### config.mk
export PLATFORM = asap7
export DESIGN_NAME = seq_ctrl_flat
export DESIGN_NICKNAME = d
export VERILOG_FILES = /design/src/rtl/seq_ctrl_if.sv /design/src/rtl/seq_ctrl.sv /design/src/flat_wrapper.sv
export SDC_FILE = /design/constraint.sdc
export NUM_CORES = 1
export LEC_CHECK = 0
export BUFFER_PORTS_ARGS = -buffer_cell BUFx4_ASAP7_75t_R
export CORE_MARGIN = 0.75
export CORE_UTILIZATION = 40
export CORNER = BC
export CTS_BUF_LIST = BUFx16f_ASAP7_75t_R
export CTS_CLUSTER_SIZE = 25
export DETAILED_ROUTE_END_ITERATION = 8
export PLACE_DENSITY_LB_ADDON = 0.25
export SYNTH_ARGS = -nofsm -noshare
export SYNTH_HDL_FRONTEND = slang
export SYNTH_SLANG_ARGS = --single-unit
### constraint.sdc
# times in ps, capacitances in fF
create_clock -name clk -period 175 [get_ports clk]
set_clock_uncertainty 10 [all_clocks]
set_input_delay 35 -clock clk [delete_from_list [all_inputs] [get_ports clk]]
set_output_delay 35 -clock clk [all_outputs]
set_load 0.5 [all_outputs]
### src/rtl/seq_ctrl_if.sv
// seq_ctrl_if: shared memory port handshake between the sequencer and the memory block
//   mem_req  : request, held until mem_ack
//   mem_we   : write strobe, valid while mem_req=1
//   addr_sel : address source, 0=PC, 1=ALU result
//   mem_ack  : one-cycle completion pulse from memory
interface seq_ctrl_if;
    logic mem_req;
    logic mem_we;
    logic addr_sel;
    logic mem_ack;
    modport master (output mem_req, mem_we, addr_sel, input mem_ack);
    modport slave (input mem_req, mem_we, addr_sel, output mem_ack);
endinterface

### src/rtl/seq_ctrl.sv
// seq_ctrl: multicycle FETCH/DECODE/EXEC/MEM/WB sequencer for the SISC datapath
//   clk, rst_f       : clock, synchronous active-high reset
//   mem              : memory port handshake (seq_ctrl_if.master)
//   opcode, mm, stat : instruction opcode, ALU/branch mask, status flags {C,N,V,Z}
//   ir_load, pc_write, pc_sel, rd_sel, alu_op, stat_en, rf_we, wb_sel : datapath controls
//   halted, err      : sticky HALT / ERR indications
module seq_ctrl #(
    parameter int         MEM_TIMEOUT = 15,
    parameter logic [3:0] HALT_OP     = 4'hF
) (
    input  logic             clk,
    input  logic             rst_f,
    seq_ctrl_if.master       mem,
    input  logic [3:0]       opcode,
    input  logic [3:0]       mm,
    input  logic [3:0]       stat,
    output logic             ir_load,
    output logic             pc_write,
    output logic [1:0]       pc_sel,
    output logic             rd_sel,
    output logic [1:0]       alu_op,
    output logic             stat_en,
    output logic             rf_we,
    output logic             wb_sel,
    output logic             halted,
    output logic             err
);
    typedef enum logic [2:0] {S_FETCH, S_DECODE, S_EXEC, S_MEM, S_WB, S_HALT, S_ERR} state_t;
    state_t     state_q, state_d;
    logic [3:0] op_q, op_d;
    logic [7:0] cnt_q, cnt_d;
    logic       in_mem, is_alu, is_br, is_ls, is_str, legal, taken, timeout, run;
    assign in_mem  = state_q == S_FETCH || state_q == S_MEM;
    assign is_alu  = op_q == 4'h1 || op_q == 4'h2;
    assign is_br   = op_q == 4'h4 || op_q == 4'h5;
    assign is_ls   = op_q == 4'h8 || op_q == 4'h9;
    assign is_str  = op_q == 4'h9;
    assign legal   = opcode inside {4'h0, 4'h1, 4'h2, 4'h4, 4'h5, 4'h8, 4'h9};
    assign taken   = mm == 4'h0 || (mm & stat) != 4'h0;
    // a mem_ack on the last allowed cycle takes priority over the timeout
    assign timeout = in_mem && !mem.mem_ack && cnt_q == 8'(MEM_TIMEOUT - 1);
    // reset forces every strobe low so no stray write happens on the reset edge
    assign run     = !rst_f;
    always_ff @(posedge clk) begin
        if (rst_f) begin
            state_q <= S_FETCH;
            op_q    <= 4'h0;
            cnt_q   <= 8'd0;
        end else begin
            state_q <= state_d;
            op_q    <= op_d;
            cnt_q   <= cnt_d;
        end
    end
    always_comb begin
        state_d = state_q;
        op_d    = op_q;
        case (state_q)
            S_FETCH:  state_d = mem.mem_ack ? S_DECODE : timeout ? S_ERR : S_FETCH;
            S_DECODE: begin
                op_d    = opcode;
                state_d = opcode == HALT_OP ? S_HALT : !legal ? S_ERR :
                          opcode == 4'h0 ? S_FETCH : S_EXEC;
            end
            S_EXEC:   state_d = is_alu ? S_WB : is_ls ? S_MEM : S_FETCH;
            S_MEM:    state_d = mem.mem_ack ? (is_str ? S_FETCH : S_WB) : timeout ? S_ERR : S_MEM;
            S_WB:     state_d = S_FETCH;
            default:  state_d = state_q;
        endcase
        // staying in FETCH/MEM means no ack this cycle; any state change clears the count
        cnt_d = (in_mem && state_d == state_q) ? cnt_q + 8'd1 : 8'd0;
    end
    always_comb begin
        mem.mem_req  = run && in_mem && !mem.mem_ack;
        mem.mem_we   = run && state_q == S_MEM && is_str;
        mem.addr_sel = run && state_q == S_MEM;
        rd_sel       = run && state_q == S_MEM && is_str;
        ir_load      = run && state_q == S_FETCH && mem.mem_ack;
        pc_write     = run && ((state_q == S_FETCH && mem.mem_ack) ||
                               (state_q == S_EXEC && is_br && taken));
        pc_sel       = (run && state_q == S_EXEC && is_br && taken) ?
                       (op_q == 4'h5 ? 2'b10 : 2'b01) : 2'b00;
        // ALU function is held through MEM/WB so the address/result stays stable
        alu_op       = (run && (state_q == S_EXEC || state_q == S_MEM || state_q == S_WB) &&
                        (is_alu || is_ls)) ?
                       (op_q == 4'h1 ? 2'b00 : op_q == 4'h2 ? 2'b01 : 2'b10) : 2'b11;
        stat_en      = run && state_q == S_EXEC && is_alu;
        rf_we        = run && state_q == S_WB;
        wb_sel       = run && state_q == S_WB && is_alu;
        halted       = run && state_q == S_HALT;
        err          = run && state_q == S_ERR;
    end
endmodule

### src/flat_wrapper.sv
// flat-port wrapper written by rule: the top's interface ports become plain ports
module seq_ctrl_flat 
#(
    parameter int         MEM_TIMEOUT = 15,
    parameter logic [3:0] HALT_OP     = 4'hF
)
  (clk, rst_f, opcode, mm, stat, ir_load, pc_write, pc_sel, rd_sel, alu_op, stat_en, rf_we, wb_sel, halted, err, mem_mem_req, mem_mem_we, mem_addr_sel, mem_mem_ack);
  seq_ctrl_if mem_i ();
  input  logic clk;
  input  logic rst_f;
  input  logic [3:0] opcode;
  input  logic [3:0] mm;
  input  logic [3:0] stat;
  output logic ir_load;
  output logic pc_write;
  output logic [1:0] pc_sel;
  output logic rd_sel;
  output logic [1:0] alu_op;
  output logic stat_en;
  output logic rf_we;
  output logic wb_sel;
  output logic halted;
  output logic err;
  output wire logic [$bits(mem_i.mem_req)-1:0] mem_mem_req;
  output wire logic [$bits(mem_i.mem_we)-1:0] mem_mem_we;
  output wire logic [$bits(mem_i.addr_sel)-1:0] mem_addr_sel;
  input wire logic [$bits(mem_i.mem_ack)-1:0] mem_mem_ack;
  assign mem_mem_req = mem_i.mem_req;
  assign mem_mem_we = mem_i.mem_we;
  assign mem_addr_sel = mem_i.addr_sel;
  assign mem_i.mem_ack = mem_mem_ack;
  seq_ctrl #(.MEM_TIMEOUT(MEM_TIMEOUT), .HALT_OP(HALT_OP)) u_core (.clk(clk), .rst_f(rst_f), .mem(mem_i), .opcode(opcode), .mm(mm), .stat(stat), .ir_load(ir_load), .pc_write(pc_write), .pc_sel(pc_sel), .rd_sel(rd_sel), .alu_op(alu_op), .stat_en(stat_en), .rf_we(rf_we), .wb_sel(wb_sel), .halted(halted), .err(err));
endmodule
# --- Yosys cells after proc, flatten, opt, wreduce, memory -nomap -nowiden ---
# Index checks and enable logic that the tools add are counted.
word_totals:
  output_inout_bits: 15
  regBits: 15
  elab_cells: 83
  input_bits: 15
op_classes:
  add_sub_neg: 1
  eq_ne: 21
  bitwise_logic: 2
  n_reduce_logical: 40
  n_mux: 16
op_table:
  columns: ["op", "n"]
  rows:
  - ["$mux 3", 8]
  - ["$logic_and 1x1->1", 23]
  - ["$eq 4x4->1 const B", 5]
  - ["$eq 4x3->1 const B", 4]
  - ["$pmux 3 s5", 1]
  - ["$mux 2", 7]
  - ["$eq 3x3->1 const B", 3]
  - ["$logic_or 1x1->1", 9]
  - ["$add 8x1->8 const B", 1]
  - ["$eq 4x1->1 const B", 2]
  - ["$eq 4x2->1 const B", 2]
  - ["$eq 8x4->1 const B", 1]
  - ["$logic_not 4->1", 2]
  - ["$reduce_bool 7->1", 1]
  - ["$eq 3x2->1 const B", 2]
  - ["$and 4x4->4", 1]
  - ["$reduce_bool 4->1", 1]
  - ["$eq 3x1->1 const B", 1]
  - ["$eq 3x3->1", 1]
  - ["$logic_not 3->1", 1]
  - ["$logic_not 1->1", 2]
  - ["$reduce_or 2->1", 1]
  - ["$not 1->1", 1]

# --- Logic depth before layout (Yosys ltp) ---
# Gate-level depths: netlist of the first run.
logic_depth:
  word_depth: 11
  mapped_depth: 5
  ltp_nobuf: 4

# --- Least setup slack after synthesis of the first run ---
# OpenSTA, ideal clock, no wires.
synth_timing:
  kind: "register -> output"
  from: "register u_core.state_q[0]"
  to: "output port rd_sel"
  required_time_ps: 130.0
  path_buffers: 2
  setup_slack_ps: -13.7
  path_stages_with_launch: 6
  arrival_ps: 143.7
  cell_sequence: "DFFHQNx1 BUFx2 OR4x1 OR4x1 INVx1 BUFx2"
synth_between:
  elab_chain_len: 3
synth_rtl:
  columns: ["item", "line_no", "rtl"]
  rows:
  - ["from (decl)", "seq_ctrl.sv:29", "state_t state_q, state_d;"]
  - ["from (signal assigned)", "seq_ctrl.sv:50", "state_q <= state_d;"]
  - ["$eq 3x2->1", null, null]
  - ["$logic_and 1x1->1 (2 in a row)", null, null]
  - ["to (decl)", "flat_wrapper.sv:17", "output logic rd_sel;"]
# Every way passes these cells.

# --- Worst setup path after layout of the first run ---
layout_timing:
  from: "register u_core.state_q[1]"
  to: "output port pc_sel[1]"
layout_between:
  elab_chain_len: 5
layout_rtl:
  columns: ["item", "line_no", "rtl"]
  rows:
  - ["$eq 3x2->1", "seq_ctrl.sv:81", "pc_sel = (run && state_q == S_EXEC && is_br && taken) ?"]
  - ["$logic_and 1x1->1 (3 in a row)", "seq_ctrl.sv:81", null]
  - ["$mux 2", "seq_ctrl.sv:81", null]
  - ["to (decl)", "flat_wrapper.sv:16", "output logic [1:0] pc_sel;"]
# Every way passes these cells.

==> results of run 1 <==
worst min-delay path by stage:
stage	slack, ps	to	start
global placement	47	u_core.cnt_q[0]	u_core.cnt_q[0]
finish	25	u_core.op_q[0]	opcode[0]
CTS	25	u_core.op_q[0]	opcode[0]
floorplan	34	u_core.state_q[0]	mem_mem_ack
detailed placement	48	u_core.cnt_q[0]	u_core.cnt_q[0]
global route	25	u_core.op_q[0]	opcode[0]
placed cells by master, fill, tap and decap left out:
cell type | synthesis | final
BUFx3 | 1 | 35
BUFx6f | 1 | 18
BUFx4 | 0 | 15
AND3x1 | 15 | 14
DFFHQNx1 | 15 | 14
INVx1 | 13 | 11
BUFx4f | 0 | 9
OR4x1 | 7 | 7
OR3x1 | 8 | 7
NAND2x1 | 7 | 7
OA211x2 | 7 | 7
XOR2x2 | 6 | 6
OAI21x1 | 5 | 5
NOR2x1 | 6 | 4
AND2x2 | 7 | 4
AO21x1 | 4 | 4
AND2x4 | 1 | 4
AOI22x1 | 3 | 3
INVx2 | 0 | 3
AOI211x1 | 3 | 3
BUFx16f | 0 | 3
AND3x4 | 1 | 2
NOR2x2 | 0 | 2
AND4x1 | 2 | 2
OA31x2 | 2 | 2
OR3x2 | 0 | 1
OA21x2 | 1 | 1
NOR3x1 | 1 | 1
AND4x2 | 1 | 1
OR5x1 | 1 | 1
OR2x2 | 1 | 1
AO32x1 | 1 | 1
AND3x2 | 1 | 1
AND5x1 | 1 | 1
OA222x2 | 1 | 1
AOI21x1 | 1 | 1
DFFHQNx2 | 0 | 1
area by class of cell:
cell class / instances / area (um^2)
clock inverters: 1 / 0.0437
repair buffers: 77 / 8.27
flip-flops and latches: 15 / 4.39
multi-input cells: 94 / 10.8
fillers: 180 / 12.5
well taps: 46 / 1.34
clock buffers: 3 / 0.962
inverters: 13 / 0.612
layer usage:
| metal | track usage, % | vias to the layer above | wire length [um] |
|---|---|---|---|
| M7 | 0 | - | 0 |
| M1 | - | 614 | - |
| M2 | 17.1 | 794 | 142 |
| M5 | 2.36 | 0 | 24 |
| M4 | 1.96 | 28 | 21 |
| M3 | 18.6 | 73 | 202 |
| M6 | 0 | 0 | 0 |
metrics by stage:
stage / util (%) / setup TNS, ps / area [um^2]
floorplan: - / -24.2 / 16.0
global placement: 59.0 / -217 / 22.9
detailed placement: 59.0 / -245 / 22.9
CTS: 66.8 / -608 / 26.0
global route: 67.8 / -732 / 26.4
finish: 67.8 / -638 / 26.4
power by group through the flow:
| stage | registers (mW) | clock network, mW | logic [mW] |
|---|---|---|---|
| detailed placement | 0.153 | 0 | 0.153 |
| global placement | 0.153 | 0 | 0.153 |
| floorplan | 0.155 | 0 | 0.0909 |
| global route | 0.152 | 0.220 | 0.198 |
| finish | 0.151 | 0.214 | 0.191 |
| CTS | 0.151 | 0.215 | 0.184 |
sequential cells by signal, summed over array words and instances (netlist names):
name and cells:
u_core.op_q 4, u_core.state_q 3, u_core.cnt_q 8
worst max-delay path, cell delays in order, from the launching register on:
cell      delay [ps]
DFFHQNx2          51
OR4x1             31
OR3x2             30
NOR3x1            11
BUFx4f            14
cells by family (layout without fill, tap and decap cells):
family          Yosys count  count (layout)
simple gates             60              60
compound gates           28              28
buf+inv                  20              94
flops                    15              15
xor+xnor                  6               6
repair_timing:
item	in CTS	in global routing
setup endpoints to repair	26	30
pin swaps	19	15
setup buffers	11	2
gates resized for setup	32	8
cloned	0	0
==> results.cfg, run 1 <==
[worst_setup_path]
reg2reg_to = u_core.cnt_q[0]
critPathCapture = pc_sel[1]
r2r_start = u_core.state_q[0]
r2r_cells = 7
critPathCaptureType = primary output
crit_arrival_ps = 166
worstSetupPathType = register to primary output
crit_path_start = u_core.state_q[1]
startpoint_type = register
crit_fanout = 7
cp_data_required_time_ps = 130
r2r_setup_slack_ps = -22

[drt]
wl_per_cell_um = 1.57
vias = 1509
routed_via_density = 6.06
drt_first_pass_iters = 2
drt_wl_total_um = 391
drt_iter0_drc = 20
final_antenna_net_count = 0
drc = 0

[logic_synthesis]
yosysTopAreaCellShare_pct = 27.5
yosys.area.top_type = DFFHQNx1
synth_cell_type_count = 31
ys_ff_latch = 15
synth_area_um2 = 15.9
synth_cells = 129
ys_warn_count = 1
synth_fp_nets = 144
synth-adder-area-share_pct = 0
async_flop_share_pct = 0
ys_seq_area_share_pct = 27.5
ys_top_cells_by_count = 15 x AND3x1, 15 x DFFHQNx1, 13 x INVx1
synth_area_leaders = DFFHQNx1 28%, AND3x1 8.3%, XOR2x2 6.1%
synth_flop_cell = DFFHQNx1
synth-simple-area-share_pct = 36.1
yosys.area_share.xor_xnor_pct = 6.06
synth_area_per_cell_um2 = 0.123
synth_comb_area_leader = simple AND/OR/NAND/NOR gates
synth_compound_area_share_pct = 23.0

[flow_run]
cap_violations = 0

[floorplanning]
num_rows = 23
fp.dieW_um = 7.80
core_area_um2 = 38.9
die_y_um = 7.80
start_util_pct = 40.9
die_area_um2 = 60.9
io_pins = 30

[timing]
fmax_ghz = 4.74
setup_viol = 30
worst_slack_ps = -36.0
worst-slew-pin-transition_ps = 45.4
slew_headroom_pct = 85.8
final.period_utilization_pct = 121
fin_crit_ps = 211
hold_slack_ps = 25.1
rsz0062_at_grt = yes
hold_viol_final = 0
slew_violations = 0

[global_routing]
track_usage_pct = 8.32
grt_pass1_vias = 1532
grt_max_degree = 9
grt_first_pass_wirelength_um = 639
gr-total-overflow = 0

[placement]
io_buffers = 29
dp_hpwl_um = 291
pre_cts_ws_ps = -19.8
place_congestion = 0.490
dp.cells = 233

[cts]
numCtsBuffers = 3
path_clk_slew_ps = 7
clk_latency_ps = 28
htree_levels = 1
clockRootBuffer = BUFx16f
cts_buffer_depth = 2
clkSinkCount = 15
cts_tree = built
hold_buffers = 0

[power]
combPwrFrac_pct = 34.4
pwr-share-seq_pct = 27.2
p_sw_share_pct = 25.8
p_total_mw = 0.556
power_density_nw_per_um2 = 21100
clock_power_share_pct = 38.4
switching_power_mw = 0.143
intPower_mw = 0.413
leakage_nw = 21.5
peakVddDrop_mv = 6.92

[hold_path]
whs_path_depth = 2
min_path_type = primary input to register

[status]
violations = negative setup slack
status = finished, violations left

[cells_and_area]
fin_cells = 249
areaGrowthSynthToFinish_pct = 66.1
num-nets-final = 219
diodes = 0
layout-drive-gt1-share_pct = 57.6
No activity file was read; power rests on OpenSTA's default activity.
==> inputs of run 2 (changes only) <==
--- a/config.mk
+++ b/config.mk
@@ -5,6 +5,7 @@
 export SDC_FILE = /design/constraint.sdc
 export NUM_CORES = 1
 export LEC_CHECK = 0
+export ABC_AREA = 1
 export BUFFER_PORTS_ARGS = -buffer_cell BUFx4_ASAP7_75t_R
 export CORE_MARGIN = 0.75
 export CORE_UTILIZATION = 40
==> run 2 against run 1 <==
The flow still finishes with violations (negative setup slack). Via count is 11% higher. Flip-flop and latch count stayed put. Sequential power is 3% higher. Critical path type unchanged. Critical endpoint is now pc_write.
==> results.cfg, run 2 <==
[logic_synthesis]
yosys.area.top_type = DFFHQNx1
ys_warn_count = 1
synth_area_um2 = 18.6
synth_cells = 157
ys_seq_area_share_pct = 23.5
synth_fp_nets = 172
ys_top_cells_by_count = 28 x NAND2x1, 23 x INVx1, 19 x NOR2x1
synth_area_per_cell_um2 = 0.119
synth_area_leaders = DFFHQNx1 23%, NAND2x1 13%, NOR2x1 8.9%
yosysMostFrequentCell = NAND2x1
synth_flop_cell = DFFHQNx1
ys_ff_latch = 15
synth_cell_type_count = 27
yosysTopAreaCellShare_pct = 23.5
async_flop_share_pct = 0

[timing]
slew_violations = 0
fin_crit_ps = 213
hold_slack_ps = 28.6
hold_viol_final = 0
worst_slack_ps = -37.7
setup_viol = 28
fmax_ghz = 4.70
slew_headroom_pct = 84.2
worst-slew-pin-transition_ps = 50.6
final.period_utilization_pct = 122
rsz0062_at_grt = yes

[power]
switching_power_mw = 0.173
p_total_mw = 0.586
power_density_nw_per_um2 = 18900
clock_power_share_pct = 37.2
p_sw_share_pct = 29.5
leakage_nw = 24.5
intPower_mw = 0.413
combPwrFrac_pct = 36.3
peakVddDrop_mv = 5.96
pwr-share-seq_pct = 26.5

[floorplanning]
io_pins = 30
num_rows = 25
fp.dieW_um = 8.32
core_area_um2 = 45.9
start_util_pct = 40.5
die_area_um2 = 69.3
die_y_um = 8.32

[cts]
clkSinkCount = 15
cts_tree = built
hold_buffers = 0
htree_levels = 1
cts_buffer_depth = 2
numCtsBuffers = 3
clockRootBuffer = BUFx16f
path_clk_slew_ps = 8
clk_latency_ps = 28

[cells_and_area]
layout_commonest_cell = BUFx3
num-nets-final = 263
layout-drive-gt1-share_pct = 56.7
diodes = 0
areaGrowthSynthToFinish_pct = 66.8
largest_reg_flops = 8
layout_common_cells = 47 x BUFx3, 22 x NAND2x1, 21 x BUFx6f
fin_cells = 297
largest_registers = u_core.cnt_q: 8 flops, u_core.op_q: 4 flops, u_core.state_q: 3 flops
top_register = u_core.cnt_q

[hold_path]
whs_path_depth = 3
min-delay-start = rst_f
hold_end = u_core.state_q[2]
min_path_type = primary input to register

[worst_setup_path]
crit_arrival_ps = 168
cp_data_required_time_ps = 130
critPathCaptureType = primary output
reg2reg_to = u_core.cnt_q[0]
worstSetupPathType = register to primary output
startpoint_type = register
crit_fanout = 4
r2r_cells = 9
r2r_setup_slack_ps = -25
r2r_start = u_core.state_q[1]

[drt]
drc = 0
drt_wl_total_um = 452
drt_first_pass_iters = 2
wl_per_cell_um = 1.52
routed_via_density = 5.66
final_antenna_net_count = 0
vias = 1680
drt_iter0_drc = 7

[global_routing]
grt_first_pass_wirelength_um = 691
gr-total-overflow = 0
grt_max_degree = 10
track_usage_pct = 7.87
grt_pass1_vias = 1601

[placement]
dp.cells = 273
io_buffers = 29
dp_hpwl_um = 335
place_congestion = 0.494

[status]
violations = negative setup slack
status = finished, violations left

[flow_run]
cap_violations = 0
-- run 2: changes by cell type in the layout (fill, tap and decap cells not counted), sizes merged, moves of 6 or more --
cell and delta:
INV +12, NOR3 +9, OR3 -8, AND3 -13
BUF +12, AOI21 +6, NAND2 +25, NOR2 +17
-- run 2: area by class of cell --
class / count / area [um^2]
fillers: 210 / 14.9
multi-input cells: 114 / 13.5
repair buffers: 89 / 9.37
flip-flops and latches: 15 / 4.40
well taps: 50 / 1.46
inverters: 25 / 1.30
clock buffers: 3 / 0.962
clock inverters: 1 / 0.0583
-- run 2: cells by family (layout without fill, tap and decap cells) --
kind of cell / count (synthesis) / in the layout / share of synthesized area (%)
and+or+nand+nor: 86 / 86 / 48.7
AOI/OAI and AO/OA: 22 / 22 / 14.2
DFF: 15 / 15 / 23.5
xor gates and xnor gates: 6 / 6 / 5.17
buffers and inverters: 28 / 118 / 8.46
-- run 2: worst max-delay path: stages, from the launching register on --
cell and delay, ps:
DFFHQNx2 52, INVx5 8, NAND2x2 12, NOR2x2 14, NAND2x1 11, NOR2x1 11
OR2x2 19, BUFx6f 11
-- run 2: power groups by stage --
stage	combinational, mW	sequential (mW)	clock, mW
floorplan	0.0989	0.159	0
global placement	0.161	0.157	0
detailed placement	0.163	0.158	0
CTS	0.195	0.155	0.218
global route	0.220	0.156	0.223
finish	0.213	0.155	0.218
-- run 2: repair_timing --
item / CTS / global route
hold endpoints to repair: 0 / 0
setup buffers: 14 / 8
endpoints found under the setup margin: 23 / 26
resized for setup: 31 / 20
pin swaps: 22 / 16
-- run 2: how the worst max path moves through the flow --
| stage | startpoint | to | slack [ps] | cells after the start |
|---|---|---|---|---|
| after global routing | u_core.state_q[1] | pc_write | -42 | 7 |
| after floorplan | u_core.state_q[2] | u_core.cnt_q[1] | -16 | 6 |
| final | u_core.state_q[1] | pc_write | -38 | 7 |
| after CTS | u_core.state_q[1] | pc_write | -38 | 7 |
| after global placement | u_core.state_q[1] | pc_write | -14 | 6 |
| after detailed placement | u_core.state_q[1] | pc_write | -17 | 6 |
-- run 2: per-stage QoR --
stage	instance area (um^2)	worst slack [ps]	utilization (%)	TNS [ps]
5_1_grt	31.1	-42.0	67.6	-809
3_5_place_dp	26.4	-16.9	57.5	-196
6_report	31.1	-37.7	67.6	-678
2_1_floorplan	18.7	-16.1	-	-135
3_3_place_gp	26.4	-14.4	57.5	-167
4_1_cts	29.7	-37.9	64.7	-575
-- run 2: per-layer routing --
| metal | GRT usage (%) | up-vias | wire, um |
|---|---|---|---|
| M7 | 0 | - | 0 |
| M6 | 0 | 0 | 0 |
| M5 | 1.22 | 0 | 7 |
| M4 | 2.32 | 11 | 39 |
| M3 | 17.5 | 77 | 243 |
| M2 | 16.5 | 907 | 161 |
| M1 | - | 685 | - |
==> inputs of run 3 (changes only) <==
--- a/config.mk
+++ b/config.mk
@@ -13,7 +13,7 @@
 export CTS_BUF_LIST = BUFx16f_ASAP7_75t_R
 export CTS_CLUSTER_SIZE = 25
 export DETAILED_ROUTE_END_ITERATION = 8
-export PLACE_DENSITY_LB_ADDON = 0.25
+export PLACE_DENSITY = 0.68
 export SYNTH_ARGS = -nofsm -noshare
 export SYNTH_HDL_FRONTEND = slang
 export SYNTH_SLANG_ARGS = --single-unit
==> run 3 against run 2 <==
The flow still finishes with violations (negative setup slack). Non-clock buffer count decreased by 6. Flip-flop and latch count unchanged. First-iteration DRC count increased to 3.0 times the previous value. Critical path depth decreased by 1. Core utilization decreased by 0.79 points. Largest power group unchanged. Highest routed layer unchanged.
==> results.cfg, run 3 (synthesis results as in run 2) <==
[drt]
vias = 1564
routed_via_density = 5.37
drt_wl_total_um = 440
drc = 0
wl_per_cell_um = 1.51
final_antenna_net_count = 0
drt_first_pass_iters = 3
drt_iter0_drc = 21

[global_routing]
m3_usage_pct = 17.5
busiest_layer = M2
grt_first_pass_wirelength_um = 727
m4_usage_pct = 1.59
gr-total-overflow = 0
grt_pass1_vias = 1602
grt_max_degree = 10
grtUsagem2_pct = 18.9
track_usage_pct = 8.30

[timing]
worst-slew-pin-transition_ps = 47.5
fin_crit_ps = 212
final.period_utilization_pct = 121
rsz0062_at_grt = yes
setup_tns_ps = -659
hold_viol_final = 0
slew_headroom_pct = 85.2
hold_slack_ps = 31.7
setup_viol = 25
slew_violations = 0
worst_slack_ps = -37.1
fmax_ghz = 4.71

[floorplanning]
start_util_pct = 40.5
die_area_um2 = 69.3
fp.dieW_um = 8.32
io_pins = 30
die_y_um = 8.32
core_area_um2 = 45.9
num_rows = 25

[cts]
htree_levels = 1
hold_buffers = 0
path_clk_slew_ps = 7
numCtsBuffers = 3
clockRootBuffer = BUFx16f
clk_latency_ps = 28
cts_buffer_depth = 2
cts_tree = built
clkSinkCount = 15

[cells_and_area]
largest_reg_flops = 8
top_register = u_core.cnt_q
register_area_um2 = 4.40
layout_commonest_cell = BUFx3
fill_cells = 233
diodes = 0
areaGrowthSynthToFinish_pct = 64.8
multi_input_area_um2 = 13.7
layout_common_cells = 42 x BUFx3, 21 x NAND2x1, 21 x BUFx6f
num-nets-final = 257
layout-drive-gt1-share_pct = 56.4
largest_registers = u_core.cnt_q: 8 flops, u_core.op_q: 4 flops, u_core.state_q: 3 flops
fin_cells = 291

[power]
power_density_nw_per_um2 = 18800
leakage_nw = 23.9
peakVddDrop_mv = 5.67

[worst_setup_path]
worstSetupPathType = register to primary output
crit_top_cell = NAND2x2
critPathCaptureType = primary output
startpoint_type = register
crit_fanout = 3
crit_path_start = u_core.state_q[1]
r2r_start = u_core.state_q[1]
path_cells = NAND2x2, NOR2x2, NAND2x2, NOR2x1, OR2x2, BUFx6f
cpPeakStageDelay_ps = 52
crit_arrival_ps = 167
critPathSlowestCell = DFFHQNx2
cp_data_required_time_ps = 130

[hold_path]
min-delay-start = rst_f
min_path_type = primary input to register

[placement]
place_congestion = 0.533
io_buffers = 29
dp_hpwl_um = 330
dp.cells = 271

[flow_run]
cap_violations = 0

[status]
status = finished, violations left
violations = negative setup slack
## run 3: changes by cell type in the layout (fill, tap and decap cells not counted), sizes merged
| cell | previous run | this run |
|---|---|---|
| BUF | 92 | 86 |
## run 3: path summary, 6_finish.rpt
check                      end  slack [ps]  depth (start not counted)
max reg2reg    u_core.cnt_q[5]         -22                         10
min          u_core.state_q[2]          32                          3
min reg2reg    u_core.cnt_q[0]          39                          2
max                   pc_write         -37                          6
## run 3: critical path: cells and delay by family (launching register included)
| kind | cells | cell delay, ps |
|---|---|---|
| buffers and inverters | 1 | 11 |
| and+or+nand+nor | 5 | 75 |
| DFF | 1 | 52 |
## run 3: per-layer routing
metal / routed length [um] / part of all wire, %
M2: 170 / 39
M4: 30 / 6.8
M7: 0 / 0
M3: 227 / 52
M6: 0 / 0
M5: 11 / 2.5
## run 3: layout make-up
class                   count  area share (%)
flip-flops and latches     15            14.3
multi-input cells         114            44.7
clock buffers               3            3.14
repair buffers             83            28.7
clock inverters             1           0.190
well taps                  50            4.75
inverters                  25            4.18
## run 3: through the flow
step	setup WS [ps]	area [um^2]	power, mW	util (%)
floorplan	-16.1	18.7	0.258	-
global placement	-12.9	26.3	0.318	57.2
detailed placement	-15.0	26.3	0.320	57.2
CTS	-37.2	29.4	0.563	64.1
global route	-43.9	30.7	0.592	66.8
finish	-37.1	30.7	0.577	66.8
## run 3: repair_timing
item / 4_1_cts / 5_1_grt
endpoints found under the hold margin: 0 / 0
pin swaps: 23 / 18
setup buffers: 15 / 5
gates resized for setup: 27 / 24
setup endpoints to repair: 23 / 25
## run 3: where the power goes
part	total [mW]	switching, mW	internal (mW)	leakage [nW]
logic	0.205	0.103	0.103	20.3
clock network	0.218	0.0598	0.158	1.01
registers	0.154	0.00953	0.145	2.55
